==> src/rtl/t_pulse_gen_if.sv <==
// rtl/t_pulse_gen_if.sv - control/status bundle between a pulse-generator host and t_pulse_gen
interface t_pulse_gen_if #(
    parameter int CNT_W = 8
);
    logic             start;
    logic             stop;
    logic [CNT_W-1:0] div;
    logic [CNT_W-1:0] burst_len;
    logic             T;
    logic             busy;
    logic             done;
    logic [CNT_W-1:0] pulse_cnt;

    modport master (
        output start, stop, div, burst_len,
        input  T, busy, done, pulse_cnt
    );

    modport slave (
        input  start, stop, div, burst_len,
        output T, busy, done, pulse_cnt
    );
endinterface

==> src/rtl/t_pulse_gen.sv <==
// rtl/t_pulse_gen.sv - T-pulse generator (every div+1 clocks, continuous or burst) for a T flip-flop bank
// Optional TPG_PHASE_OUT_EN adds a phase output mirroring the downstream flip-flop Q.
module t_pulse_gen #(
    parameter int CNT_W = 8
) (
    input  logic             CP,
    input  logic             rst,
    t_pulse_gen_if.slave     bus
`ifdef TPG_PHASE_OUT_EN
    ,
    output logic             phase
`endif
);
    typedef enum logic [1:0] {S_IDLE, S_RUN, S_DONE} state_t;

    state_t           state, state_n;
    logic [CNT_W-1:0] cnt, cnt_n;
    logic [CNT_W-1:0] div_l, div_n;
    logic [CNT_W-1:0] bl_l, bl_n;
    logic [CNT_W-1:0] pcnt, pcnt_n;
    logic             t_q, t_n;
    logic             done_q, done_n;
`ifdef TPG_PHASE_OUT_EN
    logic             phase_q, phase_n;
`endif

    always_ff @(posedge CP or posedge rst) begin
        if (rst) begin
            state   <= S_IDLE;
            cnt     <= '0;
            div_l   <= '0;
            bl_l    <= '0;
            pcnt    <= '0;
            t_q     <= 1'b0;
            done_q  <= 1'b0;
`ifdef TPG_PHASE_OUT_EN
            phase_q <= 1'b0;
`endif
        end else begin
            state   <= state_n;
            cnt     <= cnt_n;
            div_l   <= div_n;
            bl_l    <= bl_n;
            pcnt    <= pcnt_n;
            t_q     <= t_n;
            done_q  <= done_n;
`ifdef TPG_PHASE_OUT_EN
            phase_q <= phase_n;
`endif
        end
    end

    always_comb begin
        state_n = state;
        cnt_n   = cnt;
        div_n   = div_l;
        bl_n    = bl_l;
        pcnt_n  = pcnt;
        t_n     = 1'b0;
        done_n  = 1'b0;
        case (state)
            S_IDLE: begin
                // stop wins over a simultaneous start
                if (bus.start && !bus.stop) begin
                    div_n   = bus.div;
                    bl_n    = bus.burst_len;
                    cnt_n   = bus.div;
                    pcnt_n  = '0;
                    state_n = S_RUN;
                end
            end
            S_RUN: begin
                if (bus.stop) begin
                    state_n = S_IDLE;
                end else if (cnt == '0) begin
                    t_n    = 1'b1;
                    cnt_n  = div_l;
                    pcnt_n = pcnt + 1'b1;
                    if (bl_l != '0 && pcnt_n == bl_l)
                        state_n = S_DONE;
                end else begin
                    cnt_n = cnt - 1'b1;
                end
            end
            S_DONE: begin
                done_n  = 1'b1;
                state_n = S_IDLE;
            end
            default: state_n = S_IDLE;
        endcase
    end

`ifdef TPG_PHASE_OUT_EN
    // follows the downstream flip-flop: flips on every edge that registers a T pulse
    always_comb begin
        phase_n = phase_q;
        if (t_n)
            phase_n = ~phase_q;
    end
    assign phase = phase_q;
`endif

    assign bus.T         = t_q;
    assign bus.busy      = (state == S_RUN);
    assign bus.done      = done_q;
    assign bus.pulse_cnt = pcnt;
endmodule

==> src/flat_wrapper.sv <==
// flat-port wrapper written by rule: the top's interface ports become plain ports
module t_pulse_gen_flat 
#(
    parameter int CNT_W = 8
)
  (CP, rst, bus_start, bus_stop, bus_div, bus_burst_len, bus_T, bus_busy, bus_done, bus_pulse_cnt);
  t_pulse_gen_if #(.CNT_W(CNT_W)) bus_i ();
  input  logic CP;
  input  logic rst;
  input wire logic [$bits(bus_i.start)-1:0] bus_start;
  input wire logic [$bits(bus_i.stop)-1:0] bus_stop;
  input wire logic [$bits(bus_i.div)-1:0] bus_div;
  input wire logic [$bits(bus_i.burst_len)-1:0] bus_burst_len;
  output wire logic [$bits(bus_i.T)-1:0] bus_T;
  output wire logic [$bits(bus_i.busy)-1:0] bus_busy;
  output wire logic [$bits(bus_i.done)-1:0] bus_done;
  output wire logic [$bits(bus_i.pulse_cnt)-1:0] bus_pulse_cnt;
  assign bus_i.start = bus_start;
  assign bus_i.stop = bus_stop;
  assign bus_i.div = bus_div;
  assign bus_i.burst_len = bus_burst_len;
  assign bus_T = bus_i.T;
  assign bus_busy = bus_i.busy;
  assign bus_done = bus_i.done;
  assign bus_pulse_cnt = bus_i.pulse_cnt;
  t_pulse_gen #(.CNT_W(CNT_W)) u_core (.CP(CP), .rst(rst), .bus(bus_i));
endmodule
==> config.mk <==
export PLATFORM = ihp-sg13g2
export DESIGN_NAME = t_pulse_gen_flat
export DESIGN_NICKNAME = d
export VERILOG_FILES = /design/src/rtl/t_pulse_gen_if.sv /design/src/rtl/t_pulse_gen.sv /design/src/flat_wrapper.sv
export SDC_FILE = /design/constraint.sdc
export NUM_CORES = 1
export LEC_CHECK = 0
export ABC_AREA = 1
export BUFFER_PORTS_ARGS = -buffer_cell sg13g2_buf_4
export CAP_MARGIN = 15
export CORE_ASPECT_RATIO = 1.5
export CORE_MARGIN = 25
export CORE_UTILIZATION = 51
export CTS_CLUSTER_DIAMETER = 200
export CTS_CLUSTER_SIZE = 8
export DETAILED_ROUTE_END_ITERATION = 12
export PLACE_DENSITY = 0.81
export SYNTH_ARGS = -nofsm -noshare
export SYNTH_HDL_FRONTEND = slang
export SYNTH_SLANG_ARGS = --single-unit
==> constraint.sdc <==
create_clock -name CP -period 1.3 [get_ports CP]
set_clock_uncertainty 0.1 [all_clocks]
set_input_delay 0.195 -clock CP [delete_from_list [all_inputs] [get_ports CP]]
set_output_delay 0.195 -clock CP [all_outputs]
set_load 0.03 [all_outputs]
==> ihp-sg13g2_excerpts/config.mk <==
# From ihp-sg13g2/config.mk (excerpt)
# The design's config.mk overrides what is set with ?=.
export DONT_USE_CELLS += \
sg13g2_lgcp_1 \
sg13g2_sighold \
sg13g2_slgcp_1 \
sg13g2_dfrbp_2
export CORE_MARGIN ?= 17.5
export PLACE_DENSITY ?= 0.65
export MIN_ROUTING_LAYER    ?= Metal2
export MAX_ROUTING_LAYER    ?= Metal5
==> ihp-sg13g2_excerpts/tech.lef <==
# From ihp-sg13g2/lef/sg13g2_tech.lef (excerpt)
LAYER Metal2
  TYPE ROUTING ;
  DIRECTION VERTICAL ;
  PITCH 0.48 ;
  WIDTH 0.20 ;
END Metal2
LAYER Metal3
  TYPE ROUTING ;
  DIRECTION HORIZONTAL ;
  PITCH 0.42 ;
  WIDTH 0.20 ;
END Metal3
LAYER Metal4
  TYPE ROUTING ;
  DIRECTION VERTICAL ;
  PITCH 0.48 ;
  WIDTH 0.20 ;
END Metal4
LAYER Metal5
  TYPE ROUTING ;
  DIRECTION HORIZONTAL ;
  PITCH 0.42 ;
  WIDTH 0.20 ;
END Metal5
# From ihp-sg13g2/lef/sg13g2_stdcell.lef (excerpt)
SITE CoreSite
  CLASS CORE ;
  SIZE 0.48 BY 3.78 ;
END CoreSite
==> ihp-sg13g2_excerpts/setRC.tcl <==
# From ihp-sg13g2/setRC.tcl (excerpt)
# Resistance in kohm and capacitance in pF, per um of wire. Final timing uses extracted values instead.
set_layer_rc -layer Metal2 -resistance 2.53519E-03 -capacitance 1.69121E-04
set_layer_rc -layer Metal3 -resistance 1.54329E-03 -capacitance 1.82832E-04
set_layer_rc -layer Metal4 -resistance 6.31424E-04 -capacitance 1.66454E-04
set_layer_rc -layer Metal5 -resistance 6.84051E-04 -capacitance 8.57431E-05
set_wire_rc -signal -resistance 2.07259E-03 -capacitance 1.73072E-04
set_wire_rc -clock -resistance 2.48603E-03 -capacitance 1.44812E-04
==> ihp-sg13g2_excerpts/cells.lib <==
/* Parts of the Liberty data used for synthesis and timing (excerpt, values as in the source).
   Cells: for some kinds of gate, the type with the most total area after synthesis of run 1. It
   also covers part of the worst setup path after layout of run 1. Delay tables are given for some
   arcs of that path, cut to the rows and columns near its slews and loads. Other cells, attributes
   and tables are omitted. */
/* ihp-sg13g2/lib/sg13g2_stdcell_typ_1p20V_25C.lib */
library (sg13g2_stdcell_typ_1p20V_25C) {
  delay_model : table_lookup;
  capacitive_load_unit (1,pf);
  leakage_power_unit : "1pW";
  time_unit : "1ns";
  voltage_unit : "1V";
  nom_temperature : 25;
  nom_voltage : 1.2;
  operating_conditions (sg13g2_stdcell_typ_1p20V_25C) {
    process : 1;
    temperature : 25;
    voltage : 1.2;
  }
  lu_table_template (TIMING_DELAY_7x7ds1) {
    variable_1 : input_net_transition;
    variable_2 : total_output_net_capacitance;
  }
  cell (sg13g2_buf_1) {
    area : 7.2576;
    pin (X) {
      direction : "output";
      function : "A";
      max_capacitance : 0.3;
      timing () {
        related_pin : "A";
        timing_sense : positive_unate;
        timing_type : combinational;
        cell_rise (TIMING_DELAY_7x7ds1) {
          index_1 ("0.0966, 0.174, 0.3294");
          index_2 ("0.001, 0.0234");
          values ( \
            "0.0829743, 0.149228", \
            "0.103788, 0.170779", \
            "0.132908, 0.202704" \
          );
        }
      }
    }
    pin (A) {
      direction : "input";
      capacitance : 0.00226339;
      rise_capacitance : 0.00229273;
      fall_capacitance : 0.00223405;
    }
  }
  cell (sg13g2_dfrbpq_1) {
    area : 48.9888;
    cell_leakage_power : 510.516;
    pin (Q) {
      direction : "output";
      function : "IQ";
      max_capacitance : 0.3;
    }
    pin (CLK) {
      direction : "input";
      capacitance : 0.00276968;
      rise_capacitance : 0.00296935;
      fall_capacitance : 0.00253673;
    }
    pin (D) {
      direction : "input";
      capacitance : 0.00141962;
      rise_capacitance : 0.00140953;
      fall_capacitance : 0.00142972;
    }
    pin (RESET_B) {
      direction : "input";
      capacitance : 0.00508666;
      rise_capacitance : 0.00509659;
      fall_capacitance : 0.00507838;
    }
    ff (IQ,IQN) {
      clear : "RESET_B'";
      clocked_on : "CLK";
      next_state : "D";
    }
  }
  cell (sg13g2_dfrbpq_2) {
    area : 50.8032;
    pin (Q) {
      direction : "output";
      function : "IQ";
      max_capacitance : 0.6;
      timing () {
        related_pin : "CLK";
        timing_sense : non_unate;
        timing_type : rising_edge;
        cell_fall (TIMING_DELAY_7x7ds1) {
          index_1 ("0.0186, 0.0966");
          index_2 ("0.001, 0.0468");
          values ( \
            "0.166796, 0.229169", \
            "0.204373, 0.266674" \
          );
        }
      }
    }
    pin (CLK) {
      direction : "input";
      capacitance : 0.00277906;
      rise_capacitance : 0.00297907;
      fall_capacitance : 0.00254571;
    }
    pin (D) {
      direction : "input";
      capacitance : 0.00142328;
      rise_capacitance : 0.00141333;
      fall_capacitance : 0.00143324;
    }
    pin (RESET_B) {
      direction : "input";
      capacitance : 0.00513072;
      rise_capacitance : 0.00514108;
      fall_capacitance : 0.00512209;
    }
    ff (IQ,IQN) {
      clear : "RESET_B'";
      clocked_on : "CLK";
      next_state : "D";
    }
  }
  cell (sg13g2_mux2_1) {
    area : 18.144;
    cell_leakage_power : 246.339;
    pin (X) {
      direction : "output";
      function : "(!S*A0)+(S*A1)";
      max_capacitance : 0.3;
    }
    pin (A0) {
      direction : "input";
      capacitance : 0.00278055;
      rise_capacitance : 0.00282301;
      fall_capacitance : 0.00273808;
    }
    pin (A1) {
      direction : "input";
      capacitance : 0.00288461;
      rise_capacitance : 0.0029269;
      fall_capacitance : 0.00284232;
    }
    pin (S) {
      direction : "input";
      capacitance : 0.00505031;
      rise_capacitance : 0.00509659;
      fall_capacitance : 0.00500403;
    }
  }
  cell (sg13g2_nand2_1) {
    area : 7.2576;
    cell_leakage_power : 81.2456;
    pin (Y) {
      direction : "output";
      function : "!(A*B)";
      max_capacitance : 0.3;
      timing () {
        related_pin : "A";
        timing_sense : negative_unate;
        timing_type : combinational;
        cell_rise (TIMING_DELAY_7x7ds1) {
          index_1 ("0.0186, 0.0966");
          index_2 ("0.001, 0.0234");
          values ( \
            "0.022718, 0.0868603", \
            "0.0437056, 0.129513" \
          );
        }
      }
    }
    pin (A) {
      direction : "input";
      capacitance : 0.00288593;
      rise_capacitance : 0.00292764;
      fall_capacitance : 0.00284422;
    }
    pin (B) {
      direction : "input";
      capacitance : 0.00297812;
      rise_capacitance : 0.00309603;
      fall_capacitance : 0.0028602;
    }
  }
  cell (sg13g2_nor2_1) {
    area : 7.2576;
    cell_leakage_power : 82.9235;
    pin (Y) {
      direction : "output";
      function : "!(A+B)";
      max_capacitance : 0.3;
    }
    pin (A) {
      direction : "input";
      capacitance : 0.00304068;
      rise_capacitance : 0.00301218;
      fall_capacitance : 0.00306918;
    }
    pin (B) {
      direction : "input";
      capacitance : 0.00291906;
      rise_capacitance : 0.00299277;
      fall_capacitance : 0.00284534;
    }
  }
  cell (sg13g2_nor2_2) {
    area : 10.8864;
    pin (Y) {
      direction : "output";
      function : "!(A+B)";
      max_capacitance : 0.3;
      timing () {
        related_pin : "B";
        timing_sense : negative_unate;
        timing_type : combinational;
        cell_rise (TIMING_DELAY_7x7ds1) {
          index_1 ("0.0966, 0.174");
          index_2 ("0.001, 0.0234, 0.039, 0.0648");
          values ( \
            "0.0515849, 0.133242, 0.179925, 0.255235", \
            "0.062146, 0.161613, 0.212425, 0.289809" \
          );
        }
      }
    }
    pin (A) {
      direction : "input";
      capacitance : 0.00580332;
      rise_capacitance : 0.0057576;
      fall_capacitance : 0.00584904;
    }
    pin (B) {
      direction : "input";
      capacitance : 0.00560432;
      rise_capacitance : 0.00575112;
      fall_capacitance : 0.00545751;
    }
  }
  cell (sg13g2_o21ai_1) {
    area : 9.072;
    cell_leakage_power : 126.64;
    pin (Y) {
      direction : "output";
      function : "!((A1+A2)*B1)";
      max_capacitance : 0.3;
    }
    pin (A1) {
      direction : "input";
      capacitance : 0.00337155;
      rise_capacitance : 0.00346418;
      fall_capacitance : 0.00327892;
    }
    pin (A2) {
      direction : "input";
      capacitance : 0.0033406;
      rise_capacitance : 0.00352754;
      fall_capacitance : 0.00315366;
    }
    pin (B1) {
      direction : "input";
      capacitance : 0.00320963;
      rise_capacitance : 0.00329962;
      fall_capacitance : 0.00311964;
    }
  }
}
# ---- After elaboration in Yosys (flattened, before gate mapping)
# Cells that the tools add are included.
dict set report word_totals {
  register_bits 36
  out_inout_bits 11
  word_cells 45
}
dict set report classes {
  add_sub_neg 2
  n_eq_ne 8
  muxes 17
  reduce_logical 11
}
# op n
set ops {}
lappend ops {{$mux 8} 6}
lappend ops {{$pmux 8 s2} 2}
lappend ops {{$add 8x1->8 const B} 1}
lappend ops {{$eq 8x8->1} 1}
lappend ops {{$logic_not 8->1} 1}
lappend ops {{$mux 2} 4}
lappend ops {{$reduce_bool 8->1} 1}
lappend ops {{$sub 8x1->8 const B} 1}
lappend ops {{$ne 3x2->1 const B} 2}
lappend ops {{$reduce_and 3->1} 2}
lappend ops {{$mux 1} 4}
lappend ops {{$ne 2x1->1 const B} 2}
lappend ops {{$pmux 2 s2} 1}
lappend ops {{$reduce_and 4->1} 1}
lappend ops {{$eq 2x1->1 const B} 1}
lappend ops {{$eq 2x2->1 const B} 1}
lappend ops {{$logic_and 1x1->1} 2}
lappend ops {{$logic_not 2->1} 1}
lappend ops {{$ne 2x2->1 const B} 1}
lappend ops {{$reduce_and 2->1} 1}
lappend ops {{$reduce_bool 2->1} 1}
lappend ops {{$logic_not 1->1} 1}

# ---- Logic depth before layout (Yosys ltp)
# Gate-level depths: netlist of run 1.
dict set report depth {
  ltp_word 7
  mapped_depth 12
  depth_no_buf 11
}

# ---- Worst setup path after synthesis of run 1
# OpenSTA, ideal clock, no wires.
dict set report synth_timing {
  path_type {register to register}
  startpoint {register u_core.pcnt[0], in the netlist u_core.bus.pulse_cnt[0]}
  endpoint {register u_core.state[1]}
  setup_ps 123
  arrival_time_ps 1197
  required_ps 1077
  setup_slack_ps -121
  stages_incl_launch_ff 10
  n_path_buf 1
  cell_sequence {dfrbpq_1 buf_2 nand2_1 nor3_1 nand2_1 xor2_1 xnor2_1 nor2_1 nand3_1 a21oi_1}
}
dict set report synth_between {
  elab_chain_len 5
}
# element line_no
set synth_rtl {}
lappend synth_rtl {{start, declared} t_pulse_gen.sv:20} ;# logic [CNT_W-1:0] pcnt, pcnt_n;
lappend synth_rtl {{start signal, assigned} t_pulse_gen.sv:44} ;# pcnt <= pcnt_n;
lappend synth_rtl {{$add 8x1->8} t_pulse_gen.sv:78} ;# pcnt_n = pcnt + 1'b1;
lappend synth_rtl {{$eq 8x8->1} t_pulse_gen.sv:79} ;# if (bl_l != '0 && pcnt_n == bl_l)
lappend synth_rtl {{$logic_and 1x1->1} t_pulse_gen.sv:79}
lappend synth_rtl {{$ne 3x2->1 (no source line)} --}
lappend synth_rtl {{$reduce_and 3->1 (no source line)} --}
lappend synth_rtl {{end signal, assigned} t_pulse_gen.sv:40} ;# state <= state_n;
lappend synth_rtl {{end, declared} t_pulse_gen.sv:16} ;# state_t state, state_n;
# No other way between the ends.
# A chain may end at the register's enable or synchronous reset.

# ---- Final worst setup path of run 1
dict set report layout_timing {
  startpoint {register u_core.cnt[1]}
  endpoint {register u_core.state[0]}
}
dict set report layout_between {
  elab_chain_len 3
}
# element line_no
set layout_rtl {}
lappend layout_rtl {{start, declared} t_pulse_gen.sv:17} ;# logic [CNT_W-1:0] cnt, cnt_n;
lappend layout_rtl {{start signal, assigned} t_pulse_gen.sv:41} ;# cnt <= cnt_n;
lappend layout_rtl {{$logic_not 8->1} t_pulse_gen.sv:75} ;# end else if (cnt == '0) begin
lappend layout_rtl {{$ne 3x2->1 (no source line)} --}
lappend layout_rtl {{$reduce_and 3->1 (no source line)} --}
# No other way between the ends.

# ---- Cells and area after synthesis of run 1, for the excerpt's cell types
# lib_cell n total_area_um2
set synth_cell_usage {}
lappend synth_cell_usage {dfrbpq_1 36 1763.6}
lappend synth_cell_usage {nand2_1 36 261.3}
lappend synth_cell_usage {o21ai_1 23 208.7}
lappend synth_cell_usage {nor2_1 24 174.2}
lappend synth_cell_usage {mux2_1 8 145.2}
lappend synth_cell_usage {nor2_2 4 43.5}
lappend synth_cell_usage {buf_1 5 36.3}
lappend synth_cell_usage {{types not in the excerpt (19)} 94 845.2}
lappend synth_cell_usage {total 230 3477.9}

# ---- Cell delays on the worst setup path of the routed design of run 1
# Loads are pin plus wire capacitance. Wire resistance can move a delay away from a plain table lookup.
dict set report layout_launch {
  path_type {register to register}
  launch_clock_arrival_ns 0.2238
}
# lib_cell pins edges wire_delay_in_ns input_transition_ns fanout output_load_pF arc_delay_ns
set layout_path_arcs {}
lappend layout_path_arcs {dfrbpq_2 {CLK to Q} {rise to fall} 0.0000 0.0390 2 0.0110 0.1902}
lappend layout_path_arcs {nor2_2 {A to Y} {fall to rise} 0.0001 0.0303 2 0.0075 0.0625}
lappend layout_path_arcs {nand3_1 {A to Y} {rise to fall} 0.0000 0.0489 2 0.0102 0.1114}
lappend layout_path_arcs {nor2_2 {B to Y} {fall to rise} 0.0001 0.1069 2 0.0078 0.0783}
lappend layout_path_arcs {nand3_1 {A to Y} {rise to fall} 0.0001 0.0627 2 0.0090 0.1095}
lappend layout_path_arcs {nor2_2 {B to Y} {fall to rise} 0.0001 0.0998 4 0.0276 0.1468}
lappend layout_path_arcs {buf_1 {A to X} {rise to rise} 0.0005 0.1334 1 0.0039 0.1014}
lappend layout_path_arcs {nand3_1 {A to Y} {rise to fall} 0.0000 0.0300 1 0.0038 0.0650}
lappend layout_path_arcs {nor2_1 {A to Y} {fall to rise} 0.0000 0.0582 1 0.0061 0.0847}
lappend layout_path_arcs {nand3_1 {A to Y} {rise to fall} 0.0000 0.0751 1 0.0049 0.0878}
lappend layout_path_arcs {nand2_1 {A to Y} {fall to rise} 0.0000 0.0718 1 0.0043 0.0488}
lappend layout_path_arcs {nand2b_1 {B to Y} {rise to fall} 0.0000 0.0382 1 0.0017 0.0469}
dict set report layout_path_end {
  arrival_time_ns 1.3583
  required_ns 1.3151
  setup_slack_ns -0.0432
}

==> results of run 1 <==
[how the worst min path moves through the flow]
stage,end,start
after detailed placement,u_core.bus.done,u_core.state[0]
after global routing,u_core.bl_l[6],bus_burst_len[6]
after global placement,u_core.bus.done,u_core.state[0]
after floorplan,u_core.bus.done,u_core.state[0]
final,u_core.bl_l[6],bus_burst_len[6]
after CTS,u_core.bl_l[6],bus_burst_len[6]
[registers in the layout (all words and copies together), names as in the netlist]
name                  flops
u_core.state              2
u_core.bl_l               8
u_core.cnt                8
u_core.bus.T              1
u_core.div_l              8
u_core.bus.done           1
u_core.bus.pulse_cnt      8
[final cells by class]
class | instances | area [um^2]
fillers | 311 | 2090
flip-flops and latches | 36 | 1770
multi-input cells | 160 | 1530
repair buffers | 72 | 822
inverters | 28 | 165
clock buffers | 12 | 152
clock inverters | 4 | 21.8
[worst max-delay path, delay by kind of cell, from the launching register on]
family	cells	cell delay, ns
buffers and inverters	1	0.10
flip-flops	1	0.19
AND/OR/NAND/NOR	10	0.84
[metrics by stage]
stage / util [%] / hold WS, ns / std cells
6_report: 68.2 / 0.0295 / 312
5_1_grt: 68.2 / 0.0135 / 312
4_1_cts: 66.6 / 0.0184 / 306
3_5_place_dp: 63.2 / 0.166 / 284
3_3_place_gp: 63.2 / 0.165 / 284
2_1_floorplan: - / 0.145 / 230
[power by group through the flow]
stage	combinational (mW)	sequential, mW	clock (mW)
global placement	0.512	1.83	0
floorplan	0.355	1.83	0
finish	0.543	1.83	0.541
global route	0.605	1.84	0.606
CTS	0.532	1.82	0.556
detailed placement	0.523	1.84	0
[cells by family after synthesis]
family          count (synthesis)  share of synthesized area [%]
simple gates                   95                           22.2
compound gates                 47                           12.9
flops                          36                           50.7
buf+inv                        34                           5.90
xor+xnor                       10                           4.17
mux                             8                           4.17
[routing by layer]
layer	vias up	GRT usage, %
Metal1	949	-
Metal3	59	6.90
Metal5	-	0
Metal4	0	0.0547
Metal2	741	15.7
[cells in the final DEF, fill, tap and decap left out, drive strengths merged, types with 4 or more instances in the layout]
master  netlist  layout
nor3          4       4
nor2         28      28
inv          28      32
a21oi        16      16
nand2        37      37
a22oi         7       7
mux2          8       8
nand3        15      15
dfrbpq       36      36
xnor2         8       8
nand2b        4       4
o21ai        23      23
buf           6      84
[repair_timing]
item                       4_1_cts  5_1_grt
pin swaps                        7        9
setup buffers                    6        6
cloned                           0        0
resized for setup                2       13
hold buffers                     0        0
setup endpoints to repair       10       17
==> results.cfg, run 1 <==
[run_status]
status = complete, but fails checks
violations = negative setup slack

[clocking]
numCtsBuffers = 9
h-tree-depth = 3
clock_sinks = 36
cts.clk_slew.worst_paths_ns = 0.04
tritoncts = done
clk_path_buf_depth = 2
cts_root_buf = buf_4
clk_latency_ns = 0.23

[worst_setup_path]
reg2reg_depth = 11
slowest_delay_ns = 0.19
cp_cell_sequence = nor2_2 -> nand3_1 -> nor2_2 -> nand3_1 -> nor2_2 -> buf_1 -> nand3_1 -> nor2_1 -> nand3_1 -> nand2_1 -> nand2b_1
critical_path_class = flip-flop to flip-flop
start_kind = flip-flop
rrSetupSlack_ns = -0.04
required_ns = 1.32
crit_top_cell = nand3_1
reg2reg_from = u_core.cnt[1]
slowest_stage = dfrbpq_2
cp_max_fo = 4
cp.arrival_ns = 1.36
crit_start = u_core.cnt[1]
reg2reg_to = u_core.state[0]
worst_setup_path_end_kind = flip-flop
cp-endpoint = u_core.state[0]

[detailed_routing]
first_pass_iters = 4
drc = 0
wl_metal4_um = 303
drt-initial-drc-count = 131
num_vias = 1749
metal3WireLength_mm = 2.32
metal2Wirelength_mm = 3.92
vias_per_cell = 5.61
routed.top_layer = Metal4
wl_per_cell_um = 21.0
ant_nets = 0
drt-total-wl_mm = 6.55

[pwr]
ir_worst_vdd_v = 0.00749
p_sw_uw = 624
internal_power_mw = 2.29
total_power_mw = 2.91
netSwitchingFraction_pct = 21.4
total_leakage_power_nw = 160
clockPowerShare_pct = 18.6
sequentialPowerShare_pct = 62.8
p_comb_share_pct = 18.7
cellPowerDensity_mw_per_mm2 = 652

[floorplan]
die_w_um = 117
initial_core_util_pct = 53.0
die_h_um = 151
core_mm2 = 0.00656
dieArea_mm2 = 0.0177
tap_cells = 0
placementRows = 26
design.portCount = 31

[grt]
overflow = 0
grt_antenna_before_repair = 0
track_usage_pct = 5.34
grt_pass1_vias = 1674
grt_max_degree = 9
grt_pass1_wl_mm = 10.2

[timing]
maxSlewViolCount = 0
drv_fanout = 0
rsz0062_at_grt = true
fin_crit_ns = 1.34
slew_headroom_pct = 91.0
fmax_mhz = 744
timing.final.ws_setup_ns = -0.0432
finalCritPeriodShare_pct = 103
setup_viol = 8
hold_violations = 0
tns_ns = -0.165
worst_pin_slew_ns = 0.226

[layout]
stdcell_area_mm2 = 0.00447
nets = 327
areaGrowthSynthToFinish_pct = 28.5
drive_gt1_share_pct = 22.4
antenna_cells = 0

[place]
placed_cell_area_mm2 = 0.00414
place.gp.congestion = 0.481
dp_hpwl_mm = 5.17
port-buffer-count = 30
preCtsSetupSlack_ns = -0.0621

[worst_hold_path]
hold_depth = 3
hold_class = input pin to flip-flop

[synthesis]
yosysTopAreaCellShare_pct = 50.7
synth_cell_types = 26
ys.flop_type = dfrbpq_1
ys_warn_count = 1
synth_commonest_cells = dfrbpq_1 (36), nand2_1 (36), inv_1 (26)
avgSynthCellArea_um2 = 15.1
yosysSeqAreaShare_pct = 50.7
synth_area_mm2 = 0.00348
ys_seq_elements = 36
synth_top_area_cell = dfrbpq_1
syn_inst = 230
synth.area.top_cells = dfrbpq_1 (51%), nand2_1 (7.5%), o21ai_1 (6.0%)
syn_nets = 250

[flow_run]
maxCapViolCount = 0
No activity file was read; power rests on OpenSTA's default activity.
==> run 2: changes to the inputs <==
--- a/config.mk
+++ b/config.mk
@@ -6,5 +6,5 @@
 export NUM_CORES = 1
 export LEC_CHECK = 0
-export ABC_AREA = 1
+export ABC_AREA = 0
 export BUFFER_PORTS_ARGS = -buffer_cell sg13g2_buf_4
 export CAP_MARGIN = 15
==> constraint.sdc (replaced) <==
create_clock -name CP -period 1.3 [get_ports CP]
set_clock_uncertainty 0.1 [all_clocks]
set_input_delay 0.13 -clock CP [delete_from_list [all_inputs] [get_ports CP]]
set_output_delay 0.13 -clock CP [all_outputs]
set_load 0.03 [all_outputs]
==> run 2 against run 1 <==
Synthesized area increased by 0.47%; combinational power decreased by 31%; worst setup slack improved by 0.066 ns; sequential cell count unchanged; synthesized cell count decreased by 8.3%; critical path depth decreased by 5; final cell count decreased by 3.8%; via count increased by 0.63%; final area increased by 3.0%; first-iteration DRC count decreased by 24%; the run now ends clean; power decreased by 7.8%.
==> results.cfg, run 2 <==
[floorplan]
design.portCount = 31
tap_cells = 0
die_h_um = 151
placementRows = 26
die_w_um = 118
core_mm2 = 0.00656
dieArea_mm2 = 0.0178
initial_core_util_pct = 53.3

[grt]
grt_antenna_before_repair = 0
overflow = 0
grt_pass1_vias = 1715
grt_pass1_wl_mm = 10.9
grt_max_degree = 9
track_usage_pct = 5.61

[worst_hold_path]
hold_class = input pin to async pin

[synthesis]
synth_cell_types = 26
synth_commonest_cells = dfrbpq_1 (36), o21ai_1 (31), nand2_1 (19)
syn_inst = 211
yosysSeqAreaShare_pct = 50.5
ys_seq_elements = 36
synth_top_area_cell = dfrbpq_1
yosysMostFrequentCell = dfrbpq_1
avgSynthCellArea_um2 = 16.6
yosysTopAreaCellShare_pct = 50.5
syn_nets = 231
synth.area.top_cells = dfrbpq_1 (50%), o21ai_1 (8.0%), mux2_1 (5.7%)
synth_area_mm2 = 0.00349
ys.flop_type = dfrbpq_1
ys_warn_count = 1

[pwr]
cellPowerDensity_mw_per_mm2 = 583
total_leakage_power_nw = 156
total_power_mw = 2.68
ir_worst_vdd_v = 0.00662

[detailed_routing]
wl_metal4_um = 388
num_vias = 1760
first_pass_iters = 4
ant_nets = 0
wl_per_cell_um = 22.8
metal3WireLength_mm = 2.55
drc = 0
metal2Wirelength_mm = 3.91
drt-initial-drc-count = 100
drt-total-wl_mm = 6.85
vias_per_cell = 5.87

[worst_setup_path]
required_ns = 1.29
reg2reg_from = u_core.cnt[3]
reg2reg_depth = 6
cp-endpoint = u_core.bus.pulse_cnt[5]
crit_start = u_core.cnt[3]
worst_setup_path_end_kind = flip-flop
start_kind = flip-flop
critical_path_class = flip-flop to flip-flop
reg2reg_to = u_core.bus.pulse_cnt[5]
cp.arrival_ns = 1.26
cp_max_fo = 8
rrSetupSlack_ns = 0.02

[run_status]
status = complete, no violations

[clocking]
clk_path_buf_depth = 2
tritoncts = done
clock_sinks = 36
clk_latency_ns = 0.22
cts_root_buf = buf_4
h-tree-depth = 3
cts.clk_slew.worst_paths_ns = 0.04
numCtsBuffers = 9

[place]
place.gp.congestion = 0.486
preCtsSetupSlack_ns = 0.0101
port-buffer-count = 30
dp_hpwl_mm = 5.18
placed_cell_area_mm2 = 0.00414

[layout]
nets = 315
final_core_util_pct = 70.2
drive_gt1_share_pct = 18.0
fill_cells = 312
layout_common_cells = buf_4 (40), buf_1 (35), o21ai_1 (31), dfrbpq_1 (31), nand2_1 (19)
layout_commonest_cell = buf_4
antenna_cells = 0
stdcell_area_mm2 = 0.00460
areaGrowthSynthToFinish_pct = 31.8

[timing]
timing.final.ws_setup_ns = 0.0230
drv_fanout = 0
fmax_mhz = 783
hold_violations = 0
setup_viol = 0
fin_crit_ns = 1.28
tns_ns = 0
slew_headroom_pct = 87.8
finalCritPeriodShare_pct = 98.2
maxSlewViolCount = 0
rsz0062_at_grt = true
worst_pin_slew_ns = 0.307

[flow_run]
maxCapViolCount = 0
==> run 2: cell count changes after synthesis, moves of 4 or more <==
cell and change:
nor2b_1 +4, nor2_2 -4, inv_1 -17, o21ai_1 +8, nand3_1 -13, buf_1 +5, nand2_1 -17, nor2_1 -13
==> run 2: cell families after synthesis <==
family                    synth area share [%]
xor gates and xnor gates                  4.57
and+or+nand+nor                           19.7
AOI/OAI and AO/OA                         15.3
DFF                                       50.5
muxes                                     5.71
buffers and inverters                     4.26
==> run 2: through the flow <==
stage          hold slack (ns)  std cells
3_3_place_gp             0.174        266
5_1_grt                 0.0373        300
4_1_cts               0.000146        297
3_5_place_dp             0.182        266
2_1_floorplan            0.135        211
6_report                0.0577        300
==> run 2: worst max-delay path: stages, from the launching register on <==
cell and delay, ns:
dfrbpq_2 0.19, or4_1 0.24, nor4_2 0.19, and2_1 0.14, buf_4 0.12, nand2_1 0.05, o21ai_1 0.10
==> run 2: worst min path at each step <==
stage / from / endpoint / slack (ns) / cells past startpoint
2_1_floorplan: bus_div[3] / u_core.div_l[3] / 0.14 / 2
3_3_place_gp: u_core.div_l[6] / u_core.div_l[6] / 0.17 / 2
3_5_place_dp: u_core.div_l[6] / u_core.div_l[6] / 0.18 / 2
4_1_cts: bus_div[0] / u_core.div_l[0] / 0.0001 / 2
5_1_grt: rst / u_core.div_l[0] / 0.04 / 2
6_report: rst / u_core.div_l[1] / 0.06 / 2
==> run 2: routing by layer <==
layer	share of wire [%]	global-route usage, %
Metal2	57	16.2
Metal3	37	7.09
Metal4	5.7	0.206
Metal5	0	0
==> run 2: where the power goes <==
part / switching [mW] / internal, mW
logic: 0.171 / 0.206
clock network: 0.270 / 0.289
registers: 0.0785 / 1.67
total: 0.520 / 2.16
==> run 2: final cells by class <==
type                       instances  area, um^2  share of cell area, %
sequential                        36        1770                   38.5
multi-input combinational        153        1590                   34.5
timing repair buffer              86        1020                   22.2
clock buffer                      12         152                   3.31
inverter                           9        49.0                   1.06
clock inverter                     4        21.8                  0.473
==> run 2: timing repair <==
action | CTS | global route
pin swaps | 1 | 4
setup endpoints to repair | 1 | 9
hold endpoints to repair | 16 | 1
setup buffers | 0 | 2
hold buffers | 15 | 1
resized for setup | 0 | 4
==> run 3: changes to the inputs <==
BUFFER_PORTS_ARGS = default   (was -buffer_cell sg13g2_buf_4)
CORE_UTILIZATION = 55   (was 51)
DONT_BUFFER_PORTS = 1   (was default)
PLACE_DENSITY = 0.8   (was 0.81)
==> run 3 against run 2 <==
Critical path depth is the same; hold slack lost 0.0081 ns; sequential cell count is the same; critical endpoint is now u_core.bus.pulse_cnt[3]; largest power group unchanged.
==> results.cfg, run 3 (synthesis gave the netlist of run 2 again) <==
[place]
port-buffer-count = 0
dp_hpwl_mm = 5.31
placed_cell_area_mm2 = 0.00377
place.gp.congestion = 0.454

[detailed_routing]
wl_metal4_um = 365
first_pass_iters = 4
metal3WireLength_mm = 2.60
drt-initial-drc-count = 212
vias_per_cell = 6.54
ant_nets = 0
drt-total-wl_mm = 7.17
num_vias = 1806
metal2Wirelength_mm = 4.20
wl_per_cell_um = 26.0
drc = 0

[worst_hold_path]
hold_depth = 4
hold_class = input pin to flip-flop

[timing]
finalCritPeriodShare_pct = 96.0
fin_hold_ws_ns = 0.0496
worst_pin_slew_ns = 0.361
hold_violations = 0
slew_headroom_pct = 85.6
fmax_mhz = 801
setup_viol = 0
fin_crit_ns = 1.25
tns_ns = 0
drv_fanout = 0
maxSlewViolCount = 0

[pwr]
p_sw_uw = 530
netSwitchingFraction_pct = 19.9
total_power_mw = 2.66
cellPowerDensity_mw_per_mm2 = 627
ir_worst_vdd_v = 0.00573
p_comb_share_pct = 13.2
sequentialPowerShare_pct = 65.9
clockPowerShare_pct = 20.8
internal_power_mw = 2.13
total_leakage_power_nw = 141

[grt]
overflow = 0
grt_pass1_vias = 1648
grt_max_degree = 9
track_usage_pct = 6.30
grt_pass1_wl_mm = 11.2
grt_antenna_before_repair = 0

[clocking]
clk_path_buf_depth = 2
numCtsBuffers = 9
h-tree-depth = 3
cts.clk_slew.worst_paths_ns = 0.04
clock_sinks = 36
clk_latency_ns = 0.23
tritoncts = done
cts_root_buf = buf_4

[layout]
areaGrowthSynthToFinish_pct = 21.2
layout_common_cells = buf_1 (36), o21ai_1 (31), dfrbpq_1 (31)
drive_gt1_share_pct = 11.2
antenna_cells = 0
nets = 292
layout_commonest_cell = buf_1
stdcell_area_mm2 = 0.00424

[floorplan]
placementRows = 25
core_mm2 = 0.00608
die_h_um = 148
design.portCount = 31
die_w_um = 115
tap_cells = 0
initial_core_util_pct = 57.5
dieArea_mm2 = 0.0170

[worst_setup_path]
cp_max_fo = 5
slowest_stage = or4_1
critical_path_class = flip-flop to flip-flop
cp.arrival_ns = 1.24
cp_cell_sequence = or4_1 -> nor4_2 -> and2_2 -> buf_2 -> nand2_1 -> o21ai_1
start_kind = flip-flop
reg2reg_depth = 6
worst_setup_path_end_kind = flip-flop
required_ns = 1.29
slowest_delay_ns = 0.24

[flow_run]
maxCapViolCount = 0

[run_status]
status = complete, no violations
-- run 3: cell types whose count changed in the layout (fill, tap and decap cells not counted) --
cell    delta
and2_2     +1
nor3_2     +1
and2_1     -1
buf_4     -29
buf_2      +4
nor3_1     -1
buf_1      +1
-- run 3: what timing repair did --
item                                    CTS  global route
hold buffers                             16             0
endpoints found under the hold margin    24             0
endpoints found under the setup margin    1            15
pin swaps                                 0             2
setup buffers                             0             1
resized for setup                         1             8
-- run 3: per-stage QoR --
stage | setup WS (ns) | instances | util, %
floorplan | 0.0107 | 211 | -
global placement | 0.0468 | 244 | 62.1
detailed placement | 0.0141 | 244 | 62.1
CTS | 0.00646 | 275 | 69.2
global route | -0.0194 | 276 | 69.7
finish | 0.0515 | 276 | 69.7
-- run 3: power by group through the flow --
stage	Combinational, mW	Clock, mW	Sequential, mW
2_1_floorplan	0.234	0	1.74
3_3_place_gp	0.302	0	1.76
3_5_place_dp	0.311	0	1.77
4_1_cts	0.345	0.563	1.75
5_1_grt	0.389	0.621	1.77
6_report	0.352	0.553	1.75
-- run 3: critical path: cells and delay by family, from the launching register on --
family | cells | cell delay (ns)
simple gates | 4 | 0.62
flops | 1 | 0.20
buf+inv | 1 | 0.10
compound gates | 1 | 0.09
-- run 3: area by class of cell --
| cell class | instances | area [um^2] |
|---|---|---|
| clock inverters | 4 | 21.8 |
| flip-flops and latches | 36 | 1770 |
| inverters | 9 | 49.0 |
| fillers | 291 | 1840 |
| clock buffers | 11 | 145 |
| multi-input cells | 153 | 1600 |
| repair buffers | 63 | 651 |
-- run 3: worst paths after layout --
| kind | start | to | slack, ns |
|---|---|---|---|
| worst max-delay path | u_core.cnt[1] | u_core.bus.pulse_cnt[3] | 0.05 |
| worst min-delay path | bus_stop | u_core.bus.pulse_cnt[4] | 0.05 |
| worst max register to register | u_core.cnt[1] | u_core.bus.pulse_cnt[3] | 0.05 |
| worst min register to register | u_core.div_l[3] | u_core.div_l[3] | 0.19 |
| max in group asynchronous | rst | u_core.bl_l[2] | 0.67 |
| min in group asynchronous | rst | u_core.bus.pulse_cnt[6] | 0.12 |
-- run 3: routing by layer --
layer	track usage (%)	vias to the layer above	share of wire, %
Metal1	-	899	-
Metal2	18.6	825	59
Metal3	7.71	82	36
Metal4	0	0	5.1
Metal5	0	-	0
